`src/rtl/regfile_wb_sequencer_if.sv`:
```
// Write-port bus of the register file sequencer: two writeback requesters plus
// the registered register-file write controls.
interface regfile_wb_sequencer_if #(
  parameter int unsigned ADDR_W = 5,
  parameter int unsigned DATA_W = 32
);
  logic              alu_valid;
  logic              alu_ready;
  logic [ADDR_W-1:0] alu_rd;
  logic [DATA_W-1:0] alu_data;

  logic              mem_valid;
  logic              mem_ready;
  logic [ADDR_W-1:0] mem_rd;
  logic [DATA_W-1:0] mem_data;

  logic              RegWrite;
  logic [ADDR_W-1:0] Write_register;
  logic [DATA_W-1:0] Write_data;
  logic              init_done;

  modport master (
    output alu_valid, alu_rd, alu_data,
    output mem_valid, mem_rd, mem_data,
    input  alu_ready, mem_ready,
    input  RegWrite, Write_register, Write_data, init_done
  );

  modport slave (
    input  alu_valid, alu_rd, alu_data,
    input  mem_valid, mem_rd, mem_data,
    output alu_ready, mem_ready,
    output RegWrite, Write_register, Write_data, init_done
  );
endinterface

```
`src/rtl/regfile_wb_sequencer.sv`:
```
// Register file write-port controller: clears every register after reset, then
// arbitrates ALU and load writebacks round-robin onto the single write port.
module regfile_wb_sequencer #(
  parameter int unsigned NUM_REGS = 32,
  parameter int unsigned ADDR_W   = 5,
  parameter int unsigned DATA_W   = 32
) (
  input  logic                  clk,
  input  logic                  reset,
  regfile_wb_sequencer_if.slave bus
);

  typedef enum logic [0:0] {StClear, StRun} state_e;

  localparam logic [ADDR_W-1:0] LastAddr = ADDR_W'(NUM_REGS - 1);

  state_e            state_q, state_d;
  logic [ADDR_W-1:0] clr_addr_q, clr_addr_d;
  logic              last_q, last_d;
  logic              reg_write_q, reg_write_d;
  logic [ADDR_W-1:0] wr_addr_q, wr_addr_d;
  logic [DATA_W-1:0] wr_data_q, wr_data_d;
  logic              init_done_q, init_done_d;
  logic              alu_grant, mem_grant;

  // On contention the grant goes to whichever requester was not served last.
  always_comb begin
    alu_grant = 1'b0;
    mem_grant = 1'b0;
    if (state_q == StRun) begin
      if (bus.alu_valid && bus.mem_valid) begin
        alu_grant = last_q;
        mem_grant = ~last_q;
      end else begin
        alu_grant = bus.alu_valid;
        mem_grant = bus.mem_valid;
      end
    end
  end

  assign bus.alu_ready      = alu_grant;
  assign bus.mem_ready      = mem_grant;
  assign bus.RegWrite       = reg_write_q;
  assign bus.Write_register = wr_addr_q;
  assign bus.Write_data     = wr_data_q;
  assign bus.init_done      = init_done_q;

  always_comb begin
    state_d     = state_q;
    clr_addr_d  = clr_addr_q;
    last_d      = last_q;
    reg_write_d = 1'b0;
    wr_addr_d   = wr_addr_q;
    wr_data_d   = wr_data_q;
    init_done_d = init_done_q;

    unique case (state_q)
      StClear: begin
        reg_write_d = 1'b1;
        wr_addr_d   = clr_addr_q;
        wr_data_d   = '0;
        if (clr_addr_q == LastAddr) begin
          state_d     = StRun;
          init_done_d = 1'b1;
        end else begin
          clr_addr_d = clr_addr_q + 1'b1;
        end
      end
      StRun: begin
        // r0 requests are consumed but never reach the register file.
        if (alu_grant) begin
          reg_write_d = |bus.alu_rd;
          wr_addr_d   = bus.alu_rd;
          wr_data_d   = bus.alu_data;
          last_d      = 1'b0;
        end else if (mem_grant) begin
          reg_write_d = |bus.mem_rd;
          wr_addr_d   = bus.mem_rd;
          wr_data_d   = bus.mem_data;
          last_d      = 1'b1;
        end
      end
      default: state_d = StClear;
    endcase
  end

  always_ff @(posedge clk) begin
    if (reset) begin
      state_q     <= StClear;
      clr_addr_q  <= '0;
      last_q      <= 1'b0;
      reg_write_q <= 1'b0;
      wr_addr_q   <= '0;
      wr_data_q   <= '0;
      init_done_q <= 1'b0;
    end else begin
      state_q     <= state_d;
      clr_addr_q  <= clr_addr_d;
      last_q      <= last_d;
      reg_write_q <= reg_write_d;
      wr_addr_q   <= wr_addr_d;
      wr_data_q   <= wr_data_d;
      init_done_q <= init_done_d;
    end
  end

endmodule

```
`src/flat_wrapper.sv`:
```
// flat-port wrapper written by rule: the top's interface ports become plain ports
module regfile_wb_sequencer_flat 
#(
  parameter int unsigned NUM_REGS = 32,
  parameter int unsigned ADDR_W   = 5,
  parameter int unsigned DATA_W   = 32
)
  (clk, reset, bus_alu_valid, bus_alu_rd, bus_alu_data, bus_mem_valid, bus_mem_rd, bus_mem_data, bus_alu_ready, bus_mem_ready, bus_RegWrite, bus_Write_register, bus_Write_data, bus_init_done);
  regfile_wb_sequencer_if #(.ADDR_W(ADDR_W), .DATA_W(DATA_W)) bus_i ();
  input  logic clk;
  input  logic reset;
  input wire logic [$bits(bus_i.alu_valid)-1:0] bus_alu_valid;
  input wire logic [$bits(bus_i.alu_rd)-1:0] bus_alu_rd;
  input wire logic [$bits(bus_i.alu_data)-1:0] bus_alu_data;
  input wire logic [$bits(bus_i.mem_valid)-1:0] bus_mem_valid;
  input wire logic [$bits(bus_i.mem_rd)-1:0] bus_mem_rd;
  input wire logic [$bits(bus_i.mem_data)-1:0] bus_mem_data;
  output wire logic [$bits(bus_i.alu_ready)-1:0] bus_alu_ready;
  output wire logic [$bits(bus_i.mem_ready)-1:0] bus_mem_ready;
  output wire logic [$bits(bus_i.RegWrite)-1:0] bus_RegWrite;
  output wire logic [$bits(bus_i.Write_register)-1:0] bus_Write_register;
  output wire logic [$bits(bus_i.Write_data)-1:0] bus_Write_data;
  output wire logic [$bits(bus_i.init_done)-1:0] bus_init_done;
  assign bus_i.alu_valid = bus_alu_valid;
  assign bus_i.alu_rd = bus_alu_rd;
  assign bus_i.alu_data = bus_alu_data;
  assign bus_i.mem_valid = bus_mem_valid;
  assign bus_i.mem_rd = bus_mem_rd;
  assign bus_i.mem_data = bus_mem_data;
  assign bus_alu_ready = bus_i.alu_ready;
  assign bus_mem_ready = bus_i.mem_ready;
  assign bus_RegWrite = bus_i.RegWrite;
  assign bus_Write_register = bus_i.Write_register;
  assign bus_Write_data = bus_i.Write_data;
  assign bus_init_done = bus_i.init_done;
  regfile_wb_sequencer #(.NUM_REGS(NUM_REGS), .ADDR_W(ADDR_W), .DATA_W(DATA_W)) u_core (.clk(clk), .reset(reset), .bus(bus_i));
endmodule
```
`config.mk`:
```
export PLATFORM = asap7
export DESIGN_NAME = regfile_wb_sequencer_flat
export DESIGN_NICKNAME = d
export VERILOG_FILES = /design/src/rtl/regfile_wb_sequencer_if.sv /design/src/rtl/regfile_wb_sequencer.sv /design/src/flat_wrapper.sv
export SDC_FILE = /design/constraint.sdc
export NUM_CORES = 1
export LEC_CHECK = 0
export BUFFER_PORTS_ARGS = -buffer_cell BUFx2_ASAP7_75t_R
export CORE_MARGIN = 1.2
export CORE_UTILIZATION = 44
export CORNER = WC
export DETAILED_ROUTE_END_ITERATION = 12
export PLACE_DENSITY = 0.74
export SLEW_MARGIN = 30
export SYNTH_ARGS = -nofsm -noshare
export SYNTH_HDL_FRONTEND = slang
export SYNTH_SLANG_ARGS = --single-unit
export TNS_END_PERCENT = 1
```
`constraint.sdc`:
```
# times in ps, capacitances in fF
create_clock -name clk -period 480 [get_ports clk]
set_clock_uncertainty 20 [all_clocks]
set_input_delay 48 -clock clk [delete_from_list [all_inputs] [get_ports clk]]
set_output_delay 48 -clock clk [all_outputs]
set_load 10 [all_outputs]
```
==> results of run 1 <==
-- area by class of cell --
class                   instances  area (µm²)  area share [%]
clock buffers                   8       0.758            1.67
inverters                      46        2.03            4.45
flip-flops and latches         46        13.4            29.5
repair buffers                162        12.0            26.3
multi-input cells             146        15.4            33.9
well taps                      66        1.92            4.23
-- kinds of logic (layout without fill, tap and decap cells) --
family | count (synthesis) | in the layout | share of synthesized area [%]
and+or+nand+nor | 53 | 53 | 13.8
xor gates and xnor gates | 1 | 1 | 0.438
buffers and inverters | 97 | 216 | 21.3
AOI/OAI and AO/OA | 92 | 92 | 27.9
DFF | 46 | 46 | 36.6
-- state kept, by name (all words and copies together) (netlist names) --
register / count
u_core.bus.init_done: 1
u_core.state_q: 1
u_core.last_q: 1
u_core.clr_addr_q: 5
u_core.bus.RegWrite: 1
u_core.bus.Write_data: 32
u_core.bus.Write_register: 5
-- timing repair --
item / in CTS / in global routing
setup endpoints to repair: 0 / 1
endpoints found under the hold margin: 39 / 1
hold buffers: 37 / 1
gates resized for setup: 0 / 1
-- worst paths after layout --
kind	cells past startpoint	slack [ps]	endpoint
setup / recovery	3	44	bus_mem_ready
hold / removal	4	6	u_core.clr_addr_q[1]
setup reg to reg	5	74	u_core.bus.Write_data[2]
hold reg to reg	1	70	u_core.clr_addr_q[4]
-- through the flow --
stage	util, %	cells	hold slack, ps	worst slack, ps	power, mW
finish	56.3	474	5.93	44.3	0.162
CTS	56.2	473	2.03	16.8	0.164
global placement	51.9	428	68.8	95.3	0.115
detailed placement	51.9	428	71.4	94.8	0.115
global route	56.3	474	0.542	27.9	0.167
floorplan	-	289	56.3	101	0.105
-- layer usage --
| metal | track usage [%] | wire (µm) | part of all wire, % |
|---|---|---|---|
| M7 | 0 | 0 | 0 |
| M6 | 0 | 0 | 0 |
| M5 | 4.54 | 83 | 10 |
| M4 | 3.01 | 77 | 9.2 |
| M3 | 14.7 | 377 | 45 |
| M2 | 14.7 | 295 | 35 |
-- critical path, delay by kind of cell (launching register included) --
kind / cells / cell delay (ps)
buffers and inverters: 1 / 57
AOI/OAI and AO/OA: 1 / 66
DFF: 1 / 125
and+or+nand+nor: 1 / 36
-- placed cells by master (no fill, tap or decap) --
master / synthesis / layout
AO32x1: 3 / 3
BUFx2: 16 / 164
OR4x1: 1 / 1
BUFx3: 10 / 2
BUFx6f: 24 / 2
AO221x1: 2 / 2
DFFHQNx1: 46 / 46
NAND2x2: 1 / 1
OAI21x1: 1 / 1
BUFx4f: 0 / 1
INVx2: 0 / 1
OA21x2: 36 / 36
NAND3x1: 1 / 1
AO21x1: 5 / 5
AND3x1: 3 / 3
XOR2x2: 1 / 1
OR2x2: 1 / 1
BUFx10: 0 / 1
AO22x1: 2 / 2
OR5x1: 2 / 2
INVx1: 46 / 45
AO222x2: 1 / 1
AND2x2: 2 / 2
NOR3x2: 1 / 1
OA211x2: 36 / 36
NAND2x1: 35 / 35
NOR2x1: 3 / 3
AOI21x1: 6 / 6
OR3x1: 3 / 3
-- power by group through the flow --
| stage | logic [mW] | clock network, mW | registers [mW] |
|---|---|---|---|
| 3_3_place_gp | 0.0205 | 0 | 0.0940 |
| 4_1_cts | 0.0248 | 0.0487 | 0.0902 |
| 6_report | 0.0248 | 0.0474 | 0.0902 |
| 3_5_place_dp | 0.0207 | 0 | 0.0940 |
| 2_1_floorplan | 0.0114 | 0 | 0.0940 |
| 5_1_grt | 0.0260 | 0.0506 | 0.0903 |
==> flow_metrics.tcl, run 1 <==
set metrics [dict create \
    outcome "finished, final reports clean" \
    postSynthAreaPerCell_um2 0.127 \
    switching_share_pct 23.5 \
    synth-seq-cells 46 \
    ios 119 \
    htreeDepth 2 \
    synth_top_cell_area_share_pct 36.6 \
    first_pass_iters 2 \
    min_from "reset" \
    num_vias 2862 \
    cp-start-kind "register" \
    hp-class "in2reg" \
    cp_cell_sequence "OA21x2 > AND2x2 > BUFx2" \
    drt-total-wl_um 834 \
    p_comb_share_pct 15.3 \
    netlist_top_cells_count "46 x DFFHQNx1, 46 x INVx1, 36 x OA211x2, 36 x OA21x2, 35 x NAND2x1" \
    start_util_pct 45.3 \
    slew_headroom_pct 56.7 \
    clk_pin_slew_ps 64 \
    synth_nets 367 \
    r2r_start "u_core.state_q" \
    hpwl_um 630 \
    areaGrowthSynthToFinish_pct 24.2 \
    setup_violations 0 \
    postSynthCellCount 289 \
    drive_above_1_share_pct 61.3 \
    diodes 0 \
    ctsLongestPathBuffers 2 \
    ys_seq_area_share_pct 36.6 \
    grt_util_all_layers_pct 7.51 \
    drt_iter0_drc 85 \
    die_w_um 11.5 \
    synth_top_area_cell "DFFHQNx1" \
    placedInstanceArea_um2 42.0 \
    nNetsFinal 485 \
    drtAntennaViolNets 0 \
    fillers 462 \
    p_per_area_nw_per_um2 3570 \
    drc 0 \
    die_y_um 11.5 \
    gp_congestion 0.517 \
    p_seq_share_pct 55.6 \
    cp-startpoint "u_core.last_q" \
    netlist_area_um2 36.6 \
    cts_tree "done" \
    final_cell_area_um2 45.5 \
    finalCritPeriodShare_pct 90.8 \
    cts.sinks 46 \
    async_reset_ff_share_pct 0 \
    min_period_ps 436 \
    wl_per_cell_um 1.76 \
    cts_buffers 5 \
    maxCapViolations 0 \
    grt_pass1_vias 2869 \
    postCtsSetupBuffers 0 \
    critPathSlowestCell "DFFHQNx1" \
    fmax_ghz 2.30 \
    rsz0062_at_grt "no" \
    p_clk_share_pct 29.2 \
    worst_pin_slew_ps 139 \
    grt_overflow 0 \
    io_buffer_count 118 \
    dieArea_um2 133 \
    leakagePower_nw 624 \
    synthDistinctLibCells 27 \
    power.internal_mw 0.124 \
    finalMaxSlewViolations 0 \
    p_sw_mw 0.0382 \
    clkLatencyLatePin_ps 82 \
    setup.worst_path.end_class "primary output" \
    grt_pass1_wl_um 1310 \
    synth_flop_cell "DFFHQNx1" \
    core-area_um2 80.8 \
    crit_type "reg2out" \
    slowest_delay_ps 125 \
    cp_data_arrival_time_ps 368 \
    grt_max_degree 33 \
    hold_viol_final 0 \
    viasPerCell 6.04 \
    crit_fanout 7 \
    synth_area_leaders "DFFHQNx1 37%, OA211x2 11%, OA21x2 10%" \
    yosysWarnings 1 \
    required_ps 412 \
    setup-tns-final_ps 0 \
    rows 33 \
    root_buffer "BUFx2" \
    irDropWorstVdd_v 0.00100 \
]
(Power assumes the default switching activity.)
==> inputs of run 2 (changes only) <==
--- a/config.mk
+++ b/config.mk
@@ -6,9 +6,11 @@
 export NUM_CORES = 1
 export LEC_CHECK = 0
 export BUFFER_PORTS_ARGS = -buffer_cell BUFx2_ASAP7_75t_R
+export CAP_MARGIN = 40
 export CORE_MARGIN = 1.2
 export CORE_UTILIZATION = 44
 export CORNER = WC
+export CTS_BUF_LIST = BUFx4_ASAP7_75t_R BUFx8_ASAP7_75t_R
 export DETAILED_ROUTE_END_ITERATION = 12
 export PLACE_DENSITY = 0.74
 export SLEW_MARGIN = 30
==> flow_metrics.tcl, run 2 (same netlist as run 1, synthesis figures left out) <==
set metrics [dict create \
    drt-total-wl_um 832 \
    grt_pass1_wl_um 1310 \
    cts.sinks 46 \
    finalCritPeriodShare_pct 94.8 \
    crit_type "reg2out" \
    leakagePower_nw 621 \
    rr_worst_depth 5 \
    drive_above_1_share_pct 60.6 \
    grt_max_degree 33 \
    nNetsFinal 481 \
    crit_fanout 9 \
    grt_overflow 0 \
    hpwl_um 630 \
    cts_buffers 5 \
    r2r_slack_ps 86 \
    whs_endpoint "u_core.bus.Write_register[0]" \
    r2r_start "u_core.state_q" \
    dieArea_um2 133 \
    outcome "finished, final reports clean" \
    rows 33 \
    final_cell_area_um2 45.3 \
    areaGrowthSynthToFinish_pct 23.6 \
    drt_iter0_drc 83 \
    start_util_pct 45.3 \
    setup-tns-final_ps 0 \
    p_per_area_nw_per_um2 3660 \
    mostFrequentLayoutCells "154 x BUFx2, 46 x INVx1, 46 x DFFHQNx1" \
    diodes 0 \
    die_w_um 11.5 \
    min_from "bus_mem_rd[0]" \
    cp-start-kind "register" \
    ctsLongestPathBuffers 2 \
    fillers 463 \
    setup_violations 0 \
    first_pass_iters 3 \
    die_y_um 11.5 \
    drc 0 \
    finalMaxSlewViolations 0 \
    postCtsResizedCells 0 \
    cts_tree "done" \
    required_ps 412 \
    grt_util_all_layers_pct 7.52 \
    placedInstanceArea_um2 42.0 \
    slew_headroom_pct 56.5 \
    r2r-end "u_core.bus.Write_data[2]" \
    worst_pin_slew_ps 139 \
    rsz0062_at_grt "no" \
    clkLatencyLatePin_ps 82 \
    root_buffer "BUFx4" \
    clk_pin_slew_ps 39 \
    maxCapViolations 0 \
    setup.worst_path.end_class "primary output" \
    final_common_cell "BUFx2" \
    fmax_ghz 2.20 \
    cp_data_arrival_time_ps 387 \
    grt_pass1_vias 2855 \
    core-area_um2 80.8 \
    irDropWorstVdd_v 0.00120 \
    hp-class "in2reg" \
    holdPathStages 3 \
    io_buffer_count 118 \
    ios 119 \
    hold_viol_final 0 \
    htreeDepth 2 \
    gp_congestion 0.517 \
    min_period_ps 455 \
    viasPerCell 6.03 \
    drtAntennaViolNets 0 \
    num_vias 2834 \
    wl_per_cell_um 1.77 \
    largest_reg_flops 32 \
]
-- run 2: worst max path at each step --
stage,endpoint,slack (ps),depth (start not counted),startpoint
2_1_floorplan,u_core.bus.Write_data[12],101,6,u_core.last_q
3_3_place_gp,u_core.bus.Write_data[1],95,5,u_core.state_q
3_5_place_dp,u_core.bus.Write_data[12],95,5,u_core.state_q
4_1_cts,bus_alu_ready,25,3,u_core.state_q
5_1_grt,bus_alu_ready,10,3,u_core.state_q
6_report,bus_alu_ready,25,3,u_core.state_q
-- run 2: worst max-delay path: stages (launching register included) --
cell,delay [ps]
DFFHQNx1,115
INVx1,74
AND3x1,55
BUFx2,59
-- run 2: cell type report --
cell class                      instances  area (µm²)  share of cell area, %
Multi-Input combinational cell        146        15.4                   34.0
Tap cell                               66        1.92                   4.25
Inverter                               46        2.01                   4.44
Sequential cell                        46        13.4                   29.6
Clock buffer                            7       0.787                   1.74
Clock inverter                          1      0.0583                  0.129
Timing Repair Buffer                  158        11.7                   25.8
-- run 2: timing repair --
action | CTS | global route
hold endpoints to repair | 36 | 3
setup endpoints to repair | 0 | 0
hold buffers | 33 | 1
setup buffers | 0 | 0
-- run 2: metrics by stage --
| step | total power, mW | instances | hold slack [ps] | setup slack (ps) | util, % |
|---|---|---|---|---|---|
| floorplan | 0.105 | 289 | 56.3 | 101 | - |
| global placement | 0.115 | 428 | 68.8 | 95.3 | 51.9 |
| detailed placement | 0.115 | 428 | 71.4 | 94.8 | 51.9 |
| CTS | 0.167 | 469 | 0.284 | 25.3 | 56.0 |
| global route | 0.170 | 470 | 1.91 | 9.83 | 56.0 |
| finish | 0.166 | 470 | 3.29 | 25.0 | 56.0 |
-- run 2: routing by layer --
| layer | up-vias | wire [µm] | GRT usage, % |
|---|---|---|---|
| M1 | 1155 | - | - |
| M6 | 0 | 0 | 0 |
| M4 | 77 | 76 | 3.09 |
| M2 | 1407 | 291 | 14.6 |
| M7 | - | 0 | 0 |
| M5 | 0 | 81 | 4.48 |
| M3 | 195 | 384 | 14.8 |
-- run 2: power by group --
part / internal, mW / leakage (nW) / switching [mW]
Sequential: 0.0896 / 117 / 0.000536
Clock: 0.0235 / 13.9 / 0.0276
Combinational: 0.0140 / 490 / 0.00983
==> inputs of run 3 (changes only) <==
--- a/config.mk
+++ b/config.mk
@@ -10,7 +10,7 @@
 export CORE_MARGIN = 1.2
 export CORE_UTILIZATION = 44
 export CORNER = WC
-export CTS_BUF_LIST = BUFx4_ASAP7_75t_R BUFx8_ASAP7_75t_R
+export CTS_BUF_LIST = BUFx8_ASAP7_75t_R
 export DETAILED_ROUTE_END_ITERATION = 12
 export PLACE_DENSITY = 0.74
 export SLEW_MARGIN = 30
==> flow_metrics.tcl, run 3 (same netlist as run 1, synthesis figures left out) <==
set metrics [dict create \
    outcome "finished, final reports clean" \
    finalMaxSlewViolations 0 \
    whs_endpoint "u_core.bus.Write_data[11]" \
    start_util_pct 45.3 \
    wl_m3_um 356 \
    first_pass_iters 2 \
    dp_cells 428 \
    clk_pin_slew_ps 26 \
    io_buffer_count 118 \
    worst_pin_slew_ps 139 \
    irDropWorstVdd_v 0.00122 \
    grt_max_degree 33 \
    die_w_um 11.5 \
    dieArea_um2 133 \
    grt_util_all_layers_pct 7.38 \
    drtAntennaViolNets 0 \
    grt_pass1_vias 2730 \
    dr_wl_m4_um 72 \
    hold_viol_final 0 \
    holdPathStages 2 \
    ctsLongestPathBuffers 2 \
    hpwl_um 630 \
    grt_pass1_wl_um 1280 \
    r2r_start "u_core.last_q" \
    nNetsFinal 448 \
    crit_type "reg2out" \
    p_per_area_nw_per_um2 4040 \
    finalCritPeriodShare_pct 90.7 \
    root_buffer "BUFx8" \
    grt_overflow 0 \
    min_period_ps 435 \
    min_from "bus_mem_data[11]" \
    largest_reg_flops 32 \
    rows 33 \
    fillers 470 \
    fmax_ghz 2.30 \
    cp-start-kind "register" \
    top_layer "M5" \
    core-area_um2 80.8 \
    wl_per_cell_um 1.87 \
    p_clk_share_pct 36.1 \
    drt_iter0_drc 90 \
    p_sw_mw 0.0385 \
    multiInputGateArea_um2 15.4 \
    cts_tree "done" \
    regArea_um2 13.4 \
    p_comb_share_pct 11.9 \
    areaGrowthSynthToFinish_pct 17.9 \
    wl_m2_um 294 \
    hp-class "in2reg" \
    crit_fanout 9 \
    maxCapViolations 0 \
    p_seq_share_pct 52.0 \
    layout.cells.non_filler 437 \
    cts.sinks 46 \
    required_ps 412 \
    drc 0 \
    final_common_cell "BUFx2" \
    setup-tns-final_ps 0 \
    power.internal_mw 0.136 \
    leakagePower_nw 597 \
    setup_violations 0 \
    htreeDepth 2 \
    die_y_um 11.5 \
    drive_above_1_share_pct 56.9 \
    r2r-end "u_core.bus.Write_data[26]" \
    viasPerCell 6.21 \
    diodes 0 \
    slowest_delay_ps 110 \
    gp_congestion 0.517 \
    drt-total-wl_um 817 \
    ios 119 \
    num_vias 2714 \
    mostFrequentLayoutCells "121 x BUFx2, 47 x INVx1, 46 x DFFHQNx1" \
    rsz0062_at_grt "no" \
    slew_headroom_pct 56.6 \
    clkLatencyLatePin_ps 68 \
    critPathSlowestCell "DFFHQNx1" \
    cp_cell_sequence "INVx1 > AND3x1 > BUFx2" \
    rr_worst_depth 5 \
    setup.worst_path.end_class "primary output" \
    r2r_slack_ps 91 \
    cp_data_arrival_time_ps 367 \
    switching_share_pct 22.1 \
    cts_buffers 5 \
]
run 3: metrics by stage:
stage                     power [mW]  setup WS, ps  instance area, µm²  hold WS [ps]  utilization (%)
after floorplan                0.105           101                36.6          56.3                -
after global placement         0.115          95.3                42.0          68.8             51.9
after detailed placement       0.115          94.8                42.0          71.4             51.9
after CTS                      0.175          44.2                43.2          7.17             53.4
after global routing           0.179          30.9                43.2          5.19             53.4
final                          0.175          44.8                43.2          7.73             53.4
run 3: final cells by class:
cell class / count / share of cell area, %
clock buffers: 6 / 2.43
repair buffers: 125 / 21.5
flip-flops and latches: 46 / 31.0
inverters: 46 / 4.66
multi-input cells: 146 / 35.7
clock inverters: 2 / 0.236
well taps: 66 / 4.45
run 3: power by group through the flow:
stage	sequential, mW	combinational (mW)	clock, mW
after CTS	0.0909	0.0208	0.0637
after global routing	0.0908	0.0217	0.0664
after global placement	0.0940	0.0205	0
after detailed placement	0.0940	0.0207	0
after floorplan	0.0940	0.0114	0
final	0.0909	0.0207	0.0630
run 3: worst max-delay path by stage:
stage	start	cells after the start	slack, ps	endpoint
floorplan	u_core.last_q	6	101	u_core.bus.Write_data[12]
global placement	u_core.state_q	5	95	u_core.bus.Write_data[1]
detailed placement	u_core.state_q	5	95	u_core.bus.Write_data[12]
CTS	u_core.state_q	3	44	bus_alu_ready
global route	u_core.state_q	3	31	bus_alu_ready
finish	u_core.state_q	3	45	bus_alu_ready
run 3: repair_timing:
action / 4_1_cts / 5_1_grt
hold buffers: 1 / 0
hold endpoints to repair: 3 / 0
setup buffers: 0 / 0
gates resized for setup: 0 / 0
endpoints found under the setup margin: 0 / 0
run 3: metal layers:
layer | up-vias | GRT usage (%)
M1 | 1089 | -
M7 | - | 0
M3 | 188 | 14.0
M4 | 81 | 2.95
M6 | 0 | 0
M2 | 1356 | 14.5
M5 | 0 | 5.00
run 3: worst max-delay path: cells and delay by family (launching register included):
| kind | cells | cell delay (ps) |
|---|---|---|
| buf+inv | 2 | 133 |
| flops | 1 | 110 |
| simple gates | 1 | 55 |
